File: src/rtl/code_ram_arb_pkg.sv
// rtl/code_ram_arb_pkg.sv - shared types for the code RAM port arbiter
// ERR_RESPONSE exists only when CODE_RAM_ARB_RANGE_CHECK_EN is defined.
package code_ram_arb_pkg;

    localparam int TIMER_WIDTH = 8;

`ifdef CODE_RAM_ARB_RANGE_CHECK_EN
    typedef enum logic [1:0] {IDLE, WAIT_RESPONSE, DRAIN, ERR_RESPONSE} state_t;
`else
    typedef enum logic [1:0] {IDLE, WAIT_RESPONSE, DRAIN} state_t;
`endif

    typedef enum logic {M0 = 1'b0, M1 = 1'b1} master_t;

endpackage

File: src/rtl/rr_arbiter_2.sv
// rtl/rr_arbiter_2.sv - two-way round-robin picker with one-hot select
module rr_arbiter_2
    import code_ram_arb_pkg::*;
(
    input  logic [1:0] req,
    input  master_t    last_grant,
    output logic [1:0] sel
);

    always_comb begin
        sel = req;
        if (req == 2'b11) begin
            sel = (last_grant == M1) ? 2'b01 : 2'b10;
        end
    end

endmodule

File: src/rtl/code_ram_port_arbiter.sv
// rtl/code_ram_port_arbiter.sv - shares the code RAM data port between two requesters
// Optional address window check: CODE_RAM_ARB_RANGE_CHECK_EN.
module code_ram_port_arbiter
    import code_ram_arb_pkg::*;
#(
    parameter logic [31:0] BASE_ADDRESS   = 32'h0001_0000,
    parameter logic [31:0] END_ADDRESS    = 32'h0001_FFFF,
    parameter int          TIMEOUT_CYCLES = 16
) (
    input  logic        clk,
    input  logic        rst,
    input  logic        m0_req,
    input  logic        m0_we,
    input  logic [3:0]  m0_be,
    input  logic [31:0] m0_addr,
    input  logic [31:0] m0_wdata,
    output logic        m0_gnt,
    output logic        m0_rvalid,
    output logic [31:0] m0_rdata,
    output logic        m0_err,
    input  logic        m1_req,
    input  logic        m1_we,
    input  logic [3:0]  m1_be,
    input  logic [31:0] m1_addr,
    input  logic [31:0] m1_wdata,
    output logic        m1_gnt,
    output logic        m1_rvalid,
    output logic [31:0] m1_rdata,
    output logic        m1_err,
    output logic        s_req,
    output logic        s_we,
    output logic [3:0]  s_be,
    output logic [31:0] s_addr,
    output logic [31:0] s_wdata,
    input  logic        s_gnt,
    input  logic        s_rvalid,
    input  logic [31:0] s_rdata,
    input  logic        s_err
);

    localparam logic [TIMER_WIDTH-1:0] TIMEOUT_LAST = TIMER_WIDTH'(TIMEOUT_CYCLES - 1);

    state_t                 state_q, state_d;
    master_t                owner_q, owner_d, last_grant_q, last_grant_d;
    logic [TIMER_WIDTH-1:0] timer_q, timer_d;

    logic [1:0]  sel;
    master_t     sel_m;
    logic        sel_we, in_range, grant;
    logic [3:0]  sel_be;
    logic [31:0] sel_addr, sel_wdata;
    logic        resp_valid, resp_err;
    logic [31:0] resp_rdata;

    rr_arbiter_2 u_rr (
        .req        ({m1_req, m0_req}),
        .last_grant (last_grant_q),
        .sel        (sel)
    );

    assign sel_m     = sel[1] ? M1 : M0;
    assign sel_we    = (sel_m == M1) ? m1_we    : m0_we;
    assign sel_be    = (sel_m == M1) ? m1_be    : m0_be;
    assign sel_addr  = (sel_m == M1) ? m1_addr  : m0_addr;
    assign sel_wdata = (sel_m == M1) ? m1_wdata : m0_wdata;
    assign in_range  = (sel_addr >= BASE_ADDRESS) && (sel_addr <= END_ADDRESS);

`ifndef CODE_RAM_ARB_RANGE_CHECK_EN
    logic unused_in_range;
    assign unused_in_range = in_range;
`endif

    always_comb begin
        state_d      = state_q;
        owner_d      = owner_q;
        last_grant_d = last_grant_q;
        timer_d      = timer_q;
        s_req        = 1'b0;
        s_we         = 1'b0;
        s_be         = '0;
        s_addr       = '0;
        s_wdata      = '0;
        grant        = 1'b0;
        resp_valid   = 1'b0;
        resp_err     = 1'b0;
        resp_rdata   = '0;
        case (state_q)
            IDLE: begin
                if (|sel) begin
`ifdef CODE_RAM_ARB_RANGE_CHECK_EN
                    // Out-of-window requests are absorbed locally, never reaching the RAM
                    if (!in_range) begin
                        grant        = 1'b1;
                        owner_d      = sel_m;
                        last_grant_d = sel_m;
                        state_d      = ERR_RESPONSE;
                    end else
`endif
                    begin
                        s_req   = 1'b1;
                        s_we    = sel_we;
                        s_be    = sel_be;
                        s_addr  = sel_addr;
                        s_wdata = sel_wdata;
                        if (s_gnt) begin
                            grant        = 1'b1;
                            owner_d      = sel_m;
                            last_grant_d = sel_m;
                            timer_d      = '0;
                            state_d      = WAIT_RESPONSE;
                        end
                    end
                end
            end
            WAIT_RESPONSE: begin
                if (s_rvalid) begin
                    resp_valid = 1'b1;
                    resp_rdata = s_rdata;
                    resp_err   = s_err;
                    state_d    = IDLE;
                end else if (timer_q == TIMEOUT_LAST) begin
                    resp_valid = 1'b1;
                    resp_err   = 1'b1;
                    state_d    = DRAIN;
                end else begin
                    timer_d = timer_q + 1'b1;
                end
            end
            // Swallow the late slave response; waits indefinitely for it
            DRAIN: begin
                if (s_rvalid) begin
                    state_d = IDLE;
                end
            end
`ifdef CODE_RAM_ARB_RANGE_CHECK_EN
            ERR_RESPONSE: begin
                resp_valid = 1'b1;
                resp_err   = 1'b1;
                state_d    = IDLE;
            end
`endif
            default: state_d = IDLE;
        endcase
    end

    always_ff @(posedge clk) begin
        if (rst) begin
            state_q      <= IDLE;
            owner_q      <= M0;
            last_grant_q <= M1;
            timer_q      <= '0;
        end else begin
            state_q      <= state_d;
            owner_q      <= owner_d;
            last_grant_q <= last_grant_d;
            timer_q      <= timer_d;
        end
    end

    assign m0_gnt    = grant && (sel_m == M0);
    assign m1_gnt    = grant && (sel_m == M1);
    assign m0_rvalid = resp_valid && (owner_q == M0);
    assign m1_rvalid = resp_valid && (owner_q == M1);
    assign m0_rdata  = m0_rvalid ? resp_rdata : '0;
    assign m1_rdata  = m1_rvalid ? resp_rdata : '0;
    assign m0_err    = m0_rvalid && resp_err;
    assign m1_err    = m1_rvalid && resp_err;

endmodule

File: config.mk
export PLATFORM = asap7
export DESIGN_NAME = code_ram_port_arbiter
export DESIGN_NICKNAME = d
export VERILOG_FILES = /design/src/rtl/code_ram_arb_pkg.sv /design/src/rtl/rr_arbiter_2.sv /design/src/rtl/code_ram_port_arbiter.sv
export SDC_FILE = /design/constraint.sdc
export NUM_CORES = 1
export LEC_CHECK = 0
export ABC_CLOCK_PERIOD_IN_PS = 455
export BUFFER_PORTS_ARGS = -buffer_cell BUFx2_ASAP7_75t_R
export CORE_MARGIN = 1.2
export CORE_UTILIZATION = 41
export CORNER = BC
export CTS_CLUSTER_DIAMETER = 30
export CTS_CLUSTER_SIZE = 12
export DETAILED_ROUTE_END_ITERATION = 6
export PLACE_DENSITY = 0.9
export SLEW_MARGIN = 30
export SYNTH_ARGS = -nofsm -noshare
export SYNTH_HDL_FRONTEND = slang
export SYNTH_HIERARCHICAL = 1
export SYNTH_MINIMUM_KEEP_SIZE = 0
export SYNTH_SLANG_ARGS = --single-unit
File: constraint.sdc
# times in ps, capacitances in fF
create_clock -name clk -period 455 [get_ports clk]
set_clock_uncertainty 5 [all_clocks]
set_input_delay 22.75 -clock clk [delete_from_list [all_inputs] [get_ports clk]]
set_output_delay 22.75 -clock clk [all_outputs]
set_load 2 [all_outputs]
Yosys cells after proc, flatten, opt, wreduce, memory -nomap -nowiden
Cells that the tools add are included.
Widths: inputs -> output; s select.
{"block": "word_totals", "n_memories": 0, "word_cells": 69, "ff_bits": 12, "out_inout_bits": 140, "ramBits": 0, "input_bits": 177, "rom_bits": 0, "latchBits": 0}
{"block": "classes", "n_mul": 0, "n_addsub": 1, "eq_ne": 10, "n_div": 0, "reduce_logical": 12, "bitwise_logic": 2, "shifts": 0, "muxes": 40, "magnitude_cmp": 0}
{"cell": "$mux 32", "n": 10}
{"cell": "$mux 8", "n": 4}
{"cell": "$pmux 8 s2", "n": 1}
{"cell": "$mux 1", "n": 14}
{"cell": "$mux 2", "n": 7}
{"cell": "$mux 4", "n": 3}
{"cell": "$ne 2x2->1 const B", "n": 5}
{"cell": "$add 8x1->8 const B", "n": 1}
{"cell": "$eq 8x4->1 const B", "n": 1}
{"cell": "$logic_and 1x1->1", "n": 6}
{"cell": "$pmux 2 s3", "n": 1}
{"cell": "$reduce_and 5->1", "n": 1}
{"cell": "$eq 2x2->1 const B", "n": 2}
{"cell": "$reduce_and 4->1", "n": 1}
{"cell": "$ne 3x3->1 const B", "n": 1}
{"cell": "$reduce_and 3->1", "n": 1}
{"cell": "$eq 2x1->1 const B", "n": 1}
{"cell": "$logic_not 2->1", "n": 1}
{"cell": "$not 1->1", "n": 2}
{"cell": "$reduce_bool 2->1", "n": 1}
{"cell": "$reduce_or 2->1", "n": 1}

Longest topological paths before layout
Gate-level depths: netlist (run 1).
{"block": "depth", "depth_word": 6, "ltp_mapped": 8, "depth_no_buf": 6}

By module
The synthesis (run 1) kept the hierarchy.
{"module": "code_ram_port_arbiter", "cells_per_inst": 389, "n_inst": 1, "area_per_inst_um2": 36.902, "seq_area_each_um2": 3.499}
{"module": "rr_arbiter_2", "cells_per_inst": 3, "n_inst": 1, "area_per_inst_um2": 0.277, "seq_area_each_um2": 0.000}

Least setup slack after synthesis (run 1)
No wires, ideal clock.
{"block": "synth_path", "kind": "reg2out", "startpoint": "register last_grant_q", "endpoint": "output port s_addr[21]", "slack_ps": 258.7, "stages_incl_launch_ff": 9, "path_buffers": 3, "arrival_time_ps": 168.6, "required_ps": 427.2, "path_cell_list": "DFFHQNx1 -> INVx1 -> AOI21x1 -> BUFx3 -> INVx1 -> BUFx2 -> BUFx2 -> AO21x1 -> AND2x2"}
{"block": "synth_via", "elab_chain_cells": 6, "word_cells_on_any_way": 7, "classes_between": "6 x mux; 1 x reduce/logical"}
{"element": "start: declaration", "line": "code_ram_port_arbiter.sv:44", "rtl": "master_t owner_q, owner_d, last_grant_q, last_grant_d;"}
{"element": "start signal: assignment", "line": "code_ram_port_arbiter.sv:155", "rtl": "last_grant_q <= last_grant_d;"}
{"element": "$mux 2 *", "line": "rr_arbiter_2.sv:13", "rtl": "sel = (last_grant == M1) ? 2'b01 : 2'b10;"}
{"element": "$mux 2 *", "line": "rr_arbiter_2.sv:12", "rtl": "if (req == 2'b11) begin"}
{"element": "net sel[1]", "line": "code_ram_port_arbiter.sv:47", "rtl": "logic [1:0] sel;"}
{"element": "$mux 1", "line": "code_ram_port_arbiter.sv:61", "rtl": "assign sel_m = sel[1] ? M1 : M0;"}
{"element": "$mux 32", "line": "code_ram_port_arbiter.sv:64", "rtl": "assign sel_addr = (sel_m == M1) ? m1_addr : m0_addr;"}
{"element": "$mux 32 *", "line": "code_ram_port_arbiter.sv:89", "rtl": "if (|sel) begin"}
{"element": "$mux 32 *", "line": "code_ram_port_arbiter.sv:87", "rtl": "case (state_q)"}
{"element": "end: declaration", "line": "code_ram_port_arbiter.sv:33", "rtl": "output logic [31:0] s_addr,"}
Mark *: on every way through the listed nets, which the timed path passes. The rest lies on a longest branch.

Worst setup path in the final report (run 1)
{"block": "layout_path", "startpoint": "register last_grant_q", "endpoint": "output port s_addr[5]"}
Same word-level chain as after synthesis.

==> results of run 1 <==
==> sequential cells by signal (all words and copies together) (netlist names) <==
signal,count
timer_q,8
last_grant_q,1
owner_q,1
state_q,2
==> path summary, 6_finish.rpt <==
| kind | startpoint | to | depth (start not counted) |
|---|---|---|---|
| min reg2reg | owner_q | owner_q | 1 |
| max reg2reg | last_grant_q | timer_q[4] | 6 |
| max | last_grant_q | s_addr[5] | 8 |
| min | rst | owner_q | 2 |
==> final cells by class <==
class,instances,area share
clock buffer,3,0.00363
multi-input combinational,336,0.509
tap,68,0.0329
timing repair buffer,319,0.387
inverter,12,0.00896
sequential,12,0.0581
==> through the flow <==
step	setup slack [ps]	instance area, um2	hold slack [ps]	cells
floorplan	259	37.2	24.1	392
global placement	187	60.0	36.2	747
detailed placement	185	60.0	37.0	747
CTS	150	60.2	3.76	750
global route	133	60.2	3.69	750
finish	143	60.2	3.88	750
==> cells in the final DEF (no fill, tap or decap) <==
| cell type | netlist | routed |
|---|---|---|
| OAI21x1 | 2 | 2 |
| OR3x2 | 1 | 1 |
| AO21x1 | 73 | 73 |
| OA31x2 | 1 | 1 |
| BUFx2 | 28 | 319 |
| AO31x2 | 1 | 1 |
| AND4x1 | 4 | 4 |
| OA211x2 | 4 | 4 |
| AND3x2 | 2 | 2 |
| DFFHQNx1 | 12 | 12 |
| OR3x1 | 2 | 2 |
| AOI211x1 | 1 | 1 |
| AND3x1 | 10 | 10 |
| OR2x2 | 1 | 1 |
| BUFx3 | 2 | 3 |
| AO221x2 | 2 | 2 |
| INVx2 | 1 | 1 |
| INVx1 | 11 | 11 |
| NOR3x1 | 1 | 1 |
| OR4x1 | 3 | 3 |
| AOI221x1 | 1 | 1 |
| AOI21x1 | 1 | 1 |
| NAND3x1 | 1 | 1 |
| AND5x1 | 1 | 1 |
| NAND2x1 | 2 | 2 |
| NOR2x1 | 7 | 7 |
| AO32x1 | 1 | 1 |
| OA21x2 | 4 | 4 |
| AND2x2 | 209 | 209 |
| OR5x1 | 1 | 1 |
==> critical path, delay by kind of cell, from the launching register on <==
| family | cells | cell delay [ps] |
|---|---|---|
| flops | 1 | 40 |
| buf+inv | 5 | 126 |
| simple gates | 1 | 14 |
| compound gates | 2 | 40 |
==> routing by layer <==
metal | routed length [um] | global-route usage
M4 | 370 | 0.123
M6 | 8 | 0.00727
M3 | 616 | 0.235
M7 | 0 | 0
M2 | 437 | 0.215
M5 | 122 | 0.0529
==> cells by family (layout without fill, tap and decap cells) <==
| kind of cell | Yosys count | count (layout) | synth area share |
|---|---|---|---|
| simple gates | 245 | 245 | 0.586 |
| compound gates | 91 | 91 | 0.239 |
| buf+inv | 44 | 334 | 0.0812 |
| flops | 12 | 12 | 0.0941 |
==> power by group through the flow <==
stage | sequential (mW) | combinational [mW] | clock, mW
6_report | 0.0426 | 0.187 | 0.0215
3_3_place_gp | 0.0440 | 0.184 | 0
5_1_grt | 0.0427 | 0.195 | 0.0228
2_1_floorplan | 0.0435 | 0.113 | 0
4_1_cts | 0.0426 | 0.187 | 0.0214
3_5_place_dp | 0.0440 | 0.186 | 0
==> results.md, run 1 <==
- Status: complete, no violations
- Largest net degree at the start of global routing: 75
- FMAX: 3.21 GHz
- Placement Rows: 34
- Peak supply drop: 1.21 mV
- Sw Ratio: 0.366
- Hold Crit Class: in2reg
- Post-route ant nets: 0
- Filler instances: approximately 460
- Min Tclk post-route: approximately 310 ps
- Setup CP Type: reg2out
- FF+latch area: 3.50 um2
- PD cells: roughly 4200 nW/um2
- Ys async rst share: 0
- Synth Warn #: 33
- Area of the multi-input gates: approximately 31 um2
- Cells after Synth: 392
- CP Launch Type: flop
- Die area: 142 um2
- CTS clk-pin slew, worst paths: 16 ps
- Global-route wire length before repair: 2310 um
- DP HPWL: 1380 um
- Root Driver: BUFx2
- Top FF cell, synth: DFFHQNx1
- Required @ worst endpoint: around 430 ps
- # hold bufs at CTS: 0
- Max-cap violations: 0
- Final core utilization: 0.694
- Syn Nets: 569
- Sequential power share: 0.170
- Period utilization: 0.685
- Leading area contributor after synthesis: AND2x2
- R2r setup slk: around 200 ps
- Relative slew slack: 0.341
- CP endpoint kind: output port
- 1st-iter DRT viols: approximately 150
- Post-CTS Setup Repair Bufs: 0
- Worst-margin pin slew: between 200 and 250 ps
- PortBufs: 316
- Internal power: around 0.16 mW
- Pwr Total: ~0.25 mW
- GRT Total Usage: 0.127
- I/O pins: between 300 and 400
- Maximum fanout along the worst path: 71
- GRT Residual Overflow: 0
- CTS resizes: 0
- Gate power share: 0.744
- Share of layout cells above drive strength 1: 0.804
- Chip Height: ~12 um
- Synthesized area: approximately 37 um2
- Hold Fails Final Rpt: 0
- CTS H-tree lvls: 1
- Fin Setup TNS: 0 ps
- Critical Path Max Stage Delay: 42 ps
- Die width: between 10 and 15 um
- Static Leak: 43.4 nW
- Initial Util: 0.429
- Drt drc: 0
- Drt total wl: roughly 1600 um
- First-pass DRT Iterations: 4
- Critical-path cell with the highest stage delay: BUFx3
- Net Switching: 0.0916 mW
- Critical Path AT: about 280 ps
- Number of vias per cell: around 6
- Vias: roughly 4,500
- Clk sinks: 12
- Unique masters post-synth: 32
- Routed wire per std cell: ~2.1 um
- P&R area growth vs syn: 61.9%
- Clock Tree Buf Depth: 2
- Final layout net count: ~860
- Mean Syn Cell Area: roughly 0.095 um2
- GPL Wtd Cong: 0.589
- Final setup viols: 0
- Top cells by area, synth: AND2x2, AO21x1, DFFHQNx1
- TritonCTS clock tree: built
- Later-pin clock latency in the skew report: around 30 ps
- Clock power share: 0.086
- Synth cell count leaders: AND2x2, AO21x1, BUFx2
- Clock buffer count from CTS: 3
- Synth top area share: 0.492
- Register area share after synthesis: 0.0941
- # diodes: 0
- Crit-path cells: INVx1, AOI21x1, BUFx3, INVx1, BUFx3, AO21x1, AND2x2, BUFx2
- Count leader, synth: AND2x2
- FF+latch count, synth: 12
- Core Box Area: 86.8 um2
- Vias in the first global route: approximately 4,700
- Max-slew violations: 0
- RSZ-0062 raised after global routing: no
(Power assumes the default switching activity.)
==> run 2: changes to the inputs <==
--- a/config.mk
+++ b/config.mk
@@ -5,15 +5,15 @@
 export SDC_FILE = /design/constraint.sdc
 export NUM_CORES = 1
 export LEC_CHECK = 0
-export ABC_CLOCK_PERIOD_IN_PS = 455
+export ABC_CLOCK_PERIOD_IN_PS = 276
 export BUFFER_PORTS_ARGS = -buffer_cell BUFx2_ASAP7_75t_R
 export CORE_MARGIN = 1.2
-export CORE_UTILIZATION = 41
+export CORE_UTILIZATION = 34
 export CORNER = BC
 export CTS_CLUSTER_DIAMETER = 30
 export CTS_CLUSTER_SIZE = 12
 export DETAILED_ROUTE_END_ITERATION = 6
-export PLACE_DENSITY = 0.9
+export PLACE_DENSITY = 0.8
 export SLEW_MARGIN = 30
 export SYNTH_ARGS = -nofsm -noshare
 export SYNTH_HDL_FRONTEND = slang
==> constraint.sdc (replaced) <==
# times in ps, capacitances in fF
create_clock -name clk -period 276 [get_ports clk]
set_clock_uncertainty 5 [all_clocks]
set_input_delay 13.8 -clock clk [delete_from_list [all_inputs] [get_ports clk]]
set_output_delay 13.8 -clock clk [all_outputs]
set_load 2 [all_outputs]
==> run 2 against run 1 <==
  * Clock power grew 65%
  * Sequential power grew 65%
  * Critical path depth shrank 2
  * Critical endpoint is now s_addr[7]
  * Final cell count grew 1.7%
==> results.md, run 2 (synthesis results as in run 1) <==
- Status: complete, no violations
- RSZ-0062 raised after global routing: no
- Drt total wl: 1520 um (-2.2%)
- Clock Tree Buf Depth: 2 (unchanged)
- Relative slew slack: 0.534 (+0.193)
- Static Leak: 43.8 nW (+1.0%)
- M3 WL: 606 um (-1.6%)
- Chip Height: 12.9 um (+7.8%)
- M2 wire length: 491 um (+12%)
- PortBufs: 316 (unchanged)
- Die area: 165 um2 (+16%)
- Worst-margin pin slew: 149 ps (-61.8 ps)
- Critical Path Max Stage Delay: 40 ps (-2 ps)
- Reg2reg start: timer_q[1]
- Placed cell count: 759 (+1.6%)
- DP HPWL: 1350 um (-1.6%)
- Clock buffer count from CTS: 3 (unchanged)
- PD cells: 6750 nW/um2 (+62%)
- Vias in the first global route: 4,532 (-2.6%)
- Maximum fanout along the worst path: 73 (+2.8%)
- Hold Crit Class: in2reg
- Later-pin clock latency in the skew report: 29 ps (about the same)
- Routed wire per std cell: 1.99 um (-3.9%)
- Area post-placement: 60.6 um2 (+1.1%)
- Initial Util: 0.350 (-0.0791)
- Highest Signal Layer: M5
- Post-CTS Setup Repair Bufs: 0 (unchanged)
- Setup CP Type: reg2out
- Hold Fails Final Rpt: 0 (unchanged)
- HP Start: s_rvalid
- Largest register by flop count: timer_q
- TritonCTS clock tree: built
- Drt drc: 0 (unchanged)
- GRT Total Usage: 0.104 (-0.0235)
- Vias: 4,592 (+1.5%)
- Max-cap violations: 0 (unchanged)
- Slack of the critical path: 13.5 ps (-130 ps)
- CTS H-tree lvls: 1 (unchanged)
- CP endpoint kind: output port
- Fin Setup TNS: 0 ps (unchanged)
- Largest register FFs: 8 (unchanged)
- Max-slew violations: 0 (unchanged)
- First-pass DRT Iterations: 4 (unchanged)
- Crit-path cells: INVx1, OA21x2, OA211x2, BUFx6f, AND2x2, BUFx2
- GRT Residual Overflow: 0 (unchanged)
- Root Driver: BUFx2
- GPL Wtd Cong: 0.577 (-2.0%)
- CTS clk-pin slew, worst paths: 16 ps (about the same)
- Required @ worst endpoint: 257 ps (-170 ps)
- FMAX: 3.81 GHz
- # diodes: 0 (unchanged)
- Min Tclk post-route: around 260 ps
- CP Launch Type: flop
- Critical Path AT: 244 ps (-40 ps)
- P&R area growth vs syn: 63.8%
- Number of vias per cell: 6.02 (-0.18%)
- Critical-path cell with the highest stage delay: DFFHQNx1
- FF+latch area: 3.50 um2 (unchanged)
- Post-Layout Cell Count: 763 (+1.7%)
- Post-route ant nets: 0 (unchanged)
- Share of layout cells above drive strength 1: 0.805 (+0.00143)
- Final layout net count: 866 (+0.58%)
- Most frequent cells in the layout: BUFx2, AND2x2, AO21x1
- Final setup viols: 0 (unchanged)
- Global-route wire length before repair: 2250 um (-2.3%)
- Cell area after layout: 60.9 um2 (+1.2%)
- Core Box Area: 106 um2 (+23%)
- Biggest regs: timer_q (8), state_q (2)
- 1st-iter DRT viols: 68 (-53%)
- Filler instances: 598 (+31%)
- Clk sinks: 12 (unchanged)
- Peak supply drop: 3.22 mV (+170%)
- CP startpoint: last_grant_q
- I/O pins: 317 (unchanged)
- Post-place setup slack: 78.7 ps (-106 ps)
- M4 wire len: 300 um (-19%)
- Placement Rows: 38 (+12%)
- Largest net degree at the start of global routing: 74 (-1.3%)
- Most common cell after layout, fill and taps aside: BUFx2
- Area of the multi-input gates: 30.7 um2 (unchanged)
- WHS: 5.32 ps (+1.44 ps)
- Period utilization: 0.951
- Die width: 12.9 um (+7.8%)
[run 2: final cells by class]
| cell class | count | share of cell area |
|---|---|---|
| Multi-Input combinational cell | 336 | 0.503 |
| Clock buffer | 3 | 0.00359 |
| Tap cell | 76 | 0.0364 |
| Timing Repair Buffer | 324 | 0.390 |
| Sequential cell | 12 | 0.0574 |
| Inverter | 12 | 0.00886 |
[run 2: worst max-delay path: cells and delay by family (launching register included)]
family	cells	cell delay, ps
simple gates	1	39
flops	1	40
buf+inv	3	47
compound gates	2	42
[run 2: final timing paths]
| check | end | slack [ps] | cells after the start |
|---|---|---|---|
| min | state_q[1] | 5 | 3 |
| max | s_addr[7] | 13 | 6 |
| max reg2reg | timer_q[5] | 85 | 4 |
| min reg2reg | owner_q | 39 | 1 |
[run 2: through the flow]
step            util  power [mW]
2_1_floorplan      -       0.257
3_3_place_gp   0.570       0.375
3_5_place_dp   0.570       0.378
4_1_cts        0.573       0.411
5_1_grt        0.573       0.425
6_report       0.573       0.411
[run 2: per-layer routing]
layer,vias up,global-route usage
M1,1865,-
M2,2161,0.199
M3,446,0.190
M4,120,0.0766
M5,0,0.0489
M6,0,0
M7,-,0
[run 2: where the power goes]
part | internal (mW) | switching (mW) | total, mW
sequential | 0.0680 | 0.00225 | 0.0703
combinational | 0.178 | 0.127 | 0.305
clock | 0.0147 | 0.0207 | 0.0354
[run 2: timing repair]
action | in CTS | in global routing
gates resized for setup | 0 | 0
endpoints found under the hold margin | 2 | 0
hold buffers | 1 | 0
==> run 3: changes to the inputs <==
--- a/config.mk
+++ b/config.mk
@@ -7,9 +7,11 @@
 export LEC_CHECK = 0
 export ABC_CLOCK_PERIOD_IN_PS = 276
 export BUFFER_PORTS_ARGS = -buffer_cell BUFx2_ASAP7_75t_R
+export CORE_ASPECT_RATIO = 0.9
 export CORE_MARGIN = 1.2
 export CORE_UTILIZATION = 34
 export CORNER = BC
+export CTS_BUF_LIST = BUFx4_ASAP7_75t_R BUFx8_ASAP7_75t_R BUFx16f_ASAP7_75t_R
 export CTS_CLUSTER_DIAMETER = 30
 export CTS_CLUSTER_SIZE = 12
 export DETAILED_ROUTE_END_ITERATION = 6
==> run 3 against run 2 <==
  * Sequential power about the same
  * Critical endpoint is now s_wdata[27]
  * Die area about the same
  * Hold slack lost 2.9 ps
  * Largest power group unchanged
  * Via count fell by 0.50%
  * Clock power rose by 86%
  * Largest cell class unchanged
  * Clock-buffer cell count grew 1
  * Wire length down 0.26%
  * Core utilization is 0.43 points higher
  * Global-route usage is 0.17 points higher
==> results.md, run 3 (synthesis results as in run 1) <==
- Later-pin clock latency in the skew report: 37 ps (+7 ps)
- Initial Util: 0.349 (-0.000574)
- R2r setup slk: 86 ps (+2 ps)
- M2 Use GR: 0.196 (-0.00266)
- First-pass DRT Iterations: 4 (unchanged)
- Static Leak: 44.5 nW (+1.5%)
- I/O pins: 317 (unchanged)
- Hold Crit Class: in2reg
- Post-place setup slack: 44.3 ps (-34.4 ps)
- Global routing's busiest layer: M2
- WHS: 2.42 ps (-2.91 ps)
- Most common cell after layout, fill and taps aside: BUFx2
- Post-route ant nets: 0 (unchanged)
- Peak supply drop: 4.31 mV (+34%)
- Drt total wl: 1520 um (-0.26%)
- Buf+Inv Stages, Crit Path: 4 (+1)
- Maximum fanout along the worst path: 55 (-25%)
- Clock Tree Buf Depth: 2 (unchanged)
- Critical Path Max Stage Delay: 38 ps (-2 ps)
- Critical-path cell with the highest stage delay: DFFHQNx1
- Status: complete, no violations
- Final setup viols: 0 (unchanged)
- FMAX: 3.77 GHz (-1.0%)
- GRT Residual Overflow: 0 (unchanged)
- TritonCTS clock tree: built
- Die width: 13.4 um (+4.4%)
- Chip Height: 12.3 um (-4.2%)
- PD cells: 7220 nW/um2 (+7.1%)
- Number of vias per cell: 5.99 (-0.50%)
- Most frequent cells in the layout: BUFx2, AND2x2, AO21x1
- Largest register by flop count: timer_q
- Max-slew violations: 0 (unchanged)
- Worst-margin pin slew: 108 ps (-40.9 ps)
- Hold Fails Final Rpt: 0 (unchanged)
- Required @ worst endpoint: 257 ps (about the same)
- Biggest regs: timer_q (8), state_q (2)
- Setup CP Type: reg2out
- Die area: 165 um2 (about the same)
- CTS H-tree lvls: 1 (unchanged)
- DP HPWL: 1340 um (-0.82%)
- GRT Total Usage: 0.106 (+0.00174)
- Placement Rows: 36 (-5.3%)
- Core Box Area: 107 um2 (+0.16%)
- Global-route wire length before repair: 2280 um (+1.3%)
- Slack of the critical path: 10.8 ps (-2.72 ps)
- Final layout net count: 869 (+0.35%)
- Critical Path AT: 246 ps (+3 ps)
- GPL Wtd Cong: 0.588 (+1.9%)
- Drt drc: 0 (unchanged)
- Most frequent CP cell: AND2x2
- Fin Setup TNS: 0 ps (unchanged)
- CP endpoint kind: output port
- M4 Resource Use GR: 0.0919 (+0.0153)
- Root Driver: BUFx4
- Min Tclk post-route: 265 ps (+2.72 ps)
- Relative slew slack: 0.662 (+0.128)
- Largest register FFs: 8 (unchanged)
- Crit-path cells: INVx1, AOI21x1, BUFx3, BUFx6f, AND2x2, AO21x1, AND2x2, BUFx2
- Vias: 4,569 (-0.50%)
- Share of layout cells above drive strength 1: 0.806 (+0.00113)
- Clk sinks: 12 (unchanged)
- # diodes: 0 (unchanged)
- M3 usage: 0.186 (-0.00324)
- 1st-iter DRT viols: 42 (-38%)
- RSZ-0062 raised after global routing: no
- Vias in the first global route: 4,566 (+0.75%)
- Max-cap violations: 0 (unchanged)
- Period utilization: 0.961 (+0.00985)
- Largest net degree at the start of global routing: 69 (-6.8%)
- Routed wire per std cell: 1.99 um (-0.26%)
- CTS clk-pin slew, worst paths: 13 ps (-2 ps)
- P&R area growth vs syn: 65.3%
- CP Launch Type: flop
- Clock buffer count from CTS: 3 (unchanged)
- Family with the most delay on the worst path: buffers and inverters
- PortBufs: 316 (unchanged)
[run 3: path summary, 6_finish.rpt]
kind | start | cells after the start | end
setup / recovery | last_grant_q | 8 | s_wdata[27]
hold reg to reg | last_grant_q | 2 | last_grant_q
hold / removal | rst | 3 | state_q[0]
setup reg to reg | timer_q[1] | 4 | timer_q[5]
[run 3: report_power, final]
| part | switching, mW | total, mW | internal, mW |
|---|---|---|---|
| clock network | 0.0238 | 0.0659 | 0.0421 |
| registers | 0.00240 | 0.0706 | 0.0682 |
| logic | 0.129 | 0.307 | 0.179 |
[run 3: routing by layer]
metal | wire length [um] | vias to the layer above
M4 | 324 | 120
M2 | 466 | 2122
M5 | 129 | 0
M1 | - | 1872
M6 | 0 | 0
M7 | 0 | -
M3 | 597 | 455
[run 3: cell type report]
class | count | area, um2
flip-flops and latches | 12 | 3.50
multi-input cells | 336 | 30.7
fillers | 571 | 45.1
clock buffers | 4 | 0.481
inverters | 12 | 0.539
well taps | 72 | 2.10
repair buffers | 327 | 24.2
[run 3: per-stage QoR]
step                      cells  power [mW]  area [um2]  utilization
after floorplan             392       0.257        37.2            -
after CTS                   761       0.444        61.3        0.575
final                       763       0.444        61.5        0.577
after global routing        763       0.459        61.5        0.577
after global placement      754       0.376        60.6        0.569
after detailed placement    754       0.378        60.6        0.569
[run 3: timing repair]
action / in CTS / in global routing
setup buffers: 0 / 2
hold endpoints to repair: 4 / 0
hold buffers: 3 / 0
setup endpoints to repair: 0 / 67
resized for setup: 0 / 0
[run 3: worst register-to-register path: stages, from the launching register on]
cell and delay, ps:
DFFHQNx1 57, NOR3x1 34, AND3x2 33, OA21x2 26
AO221x2 27
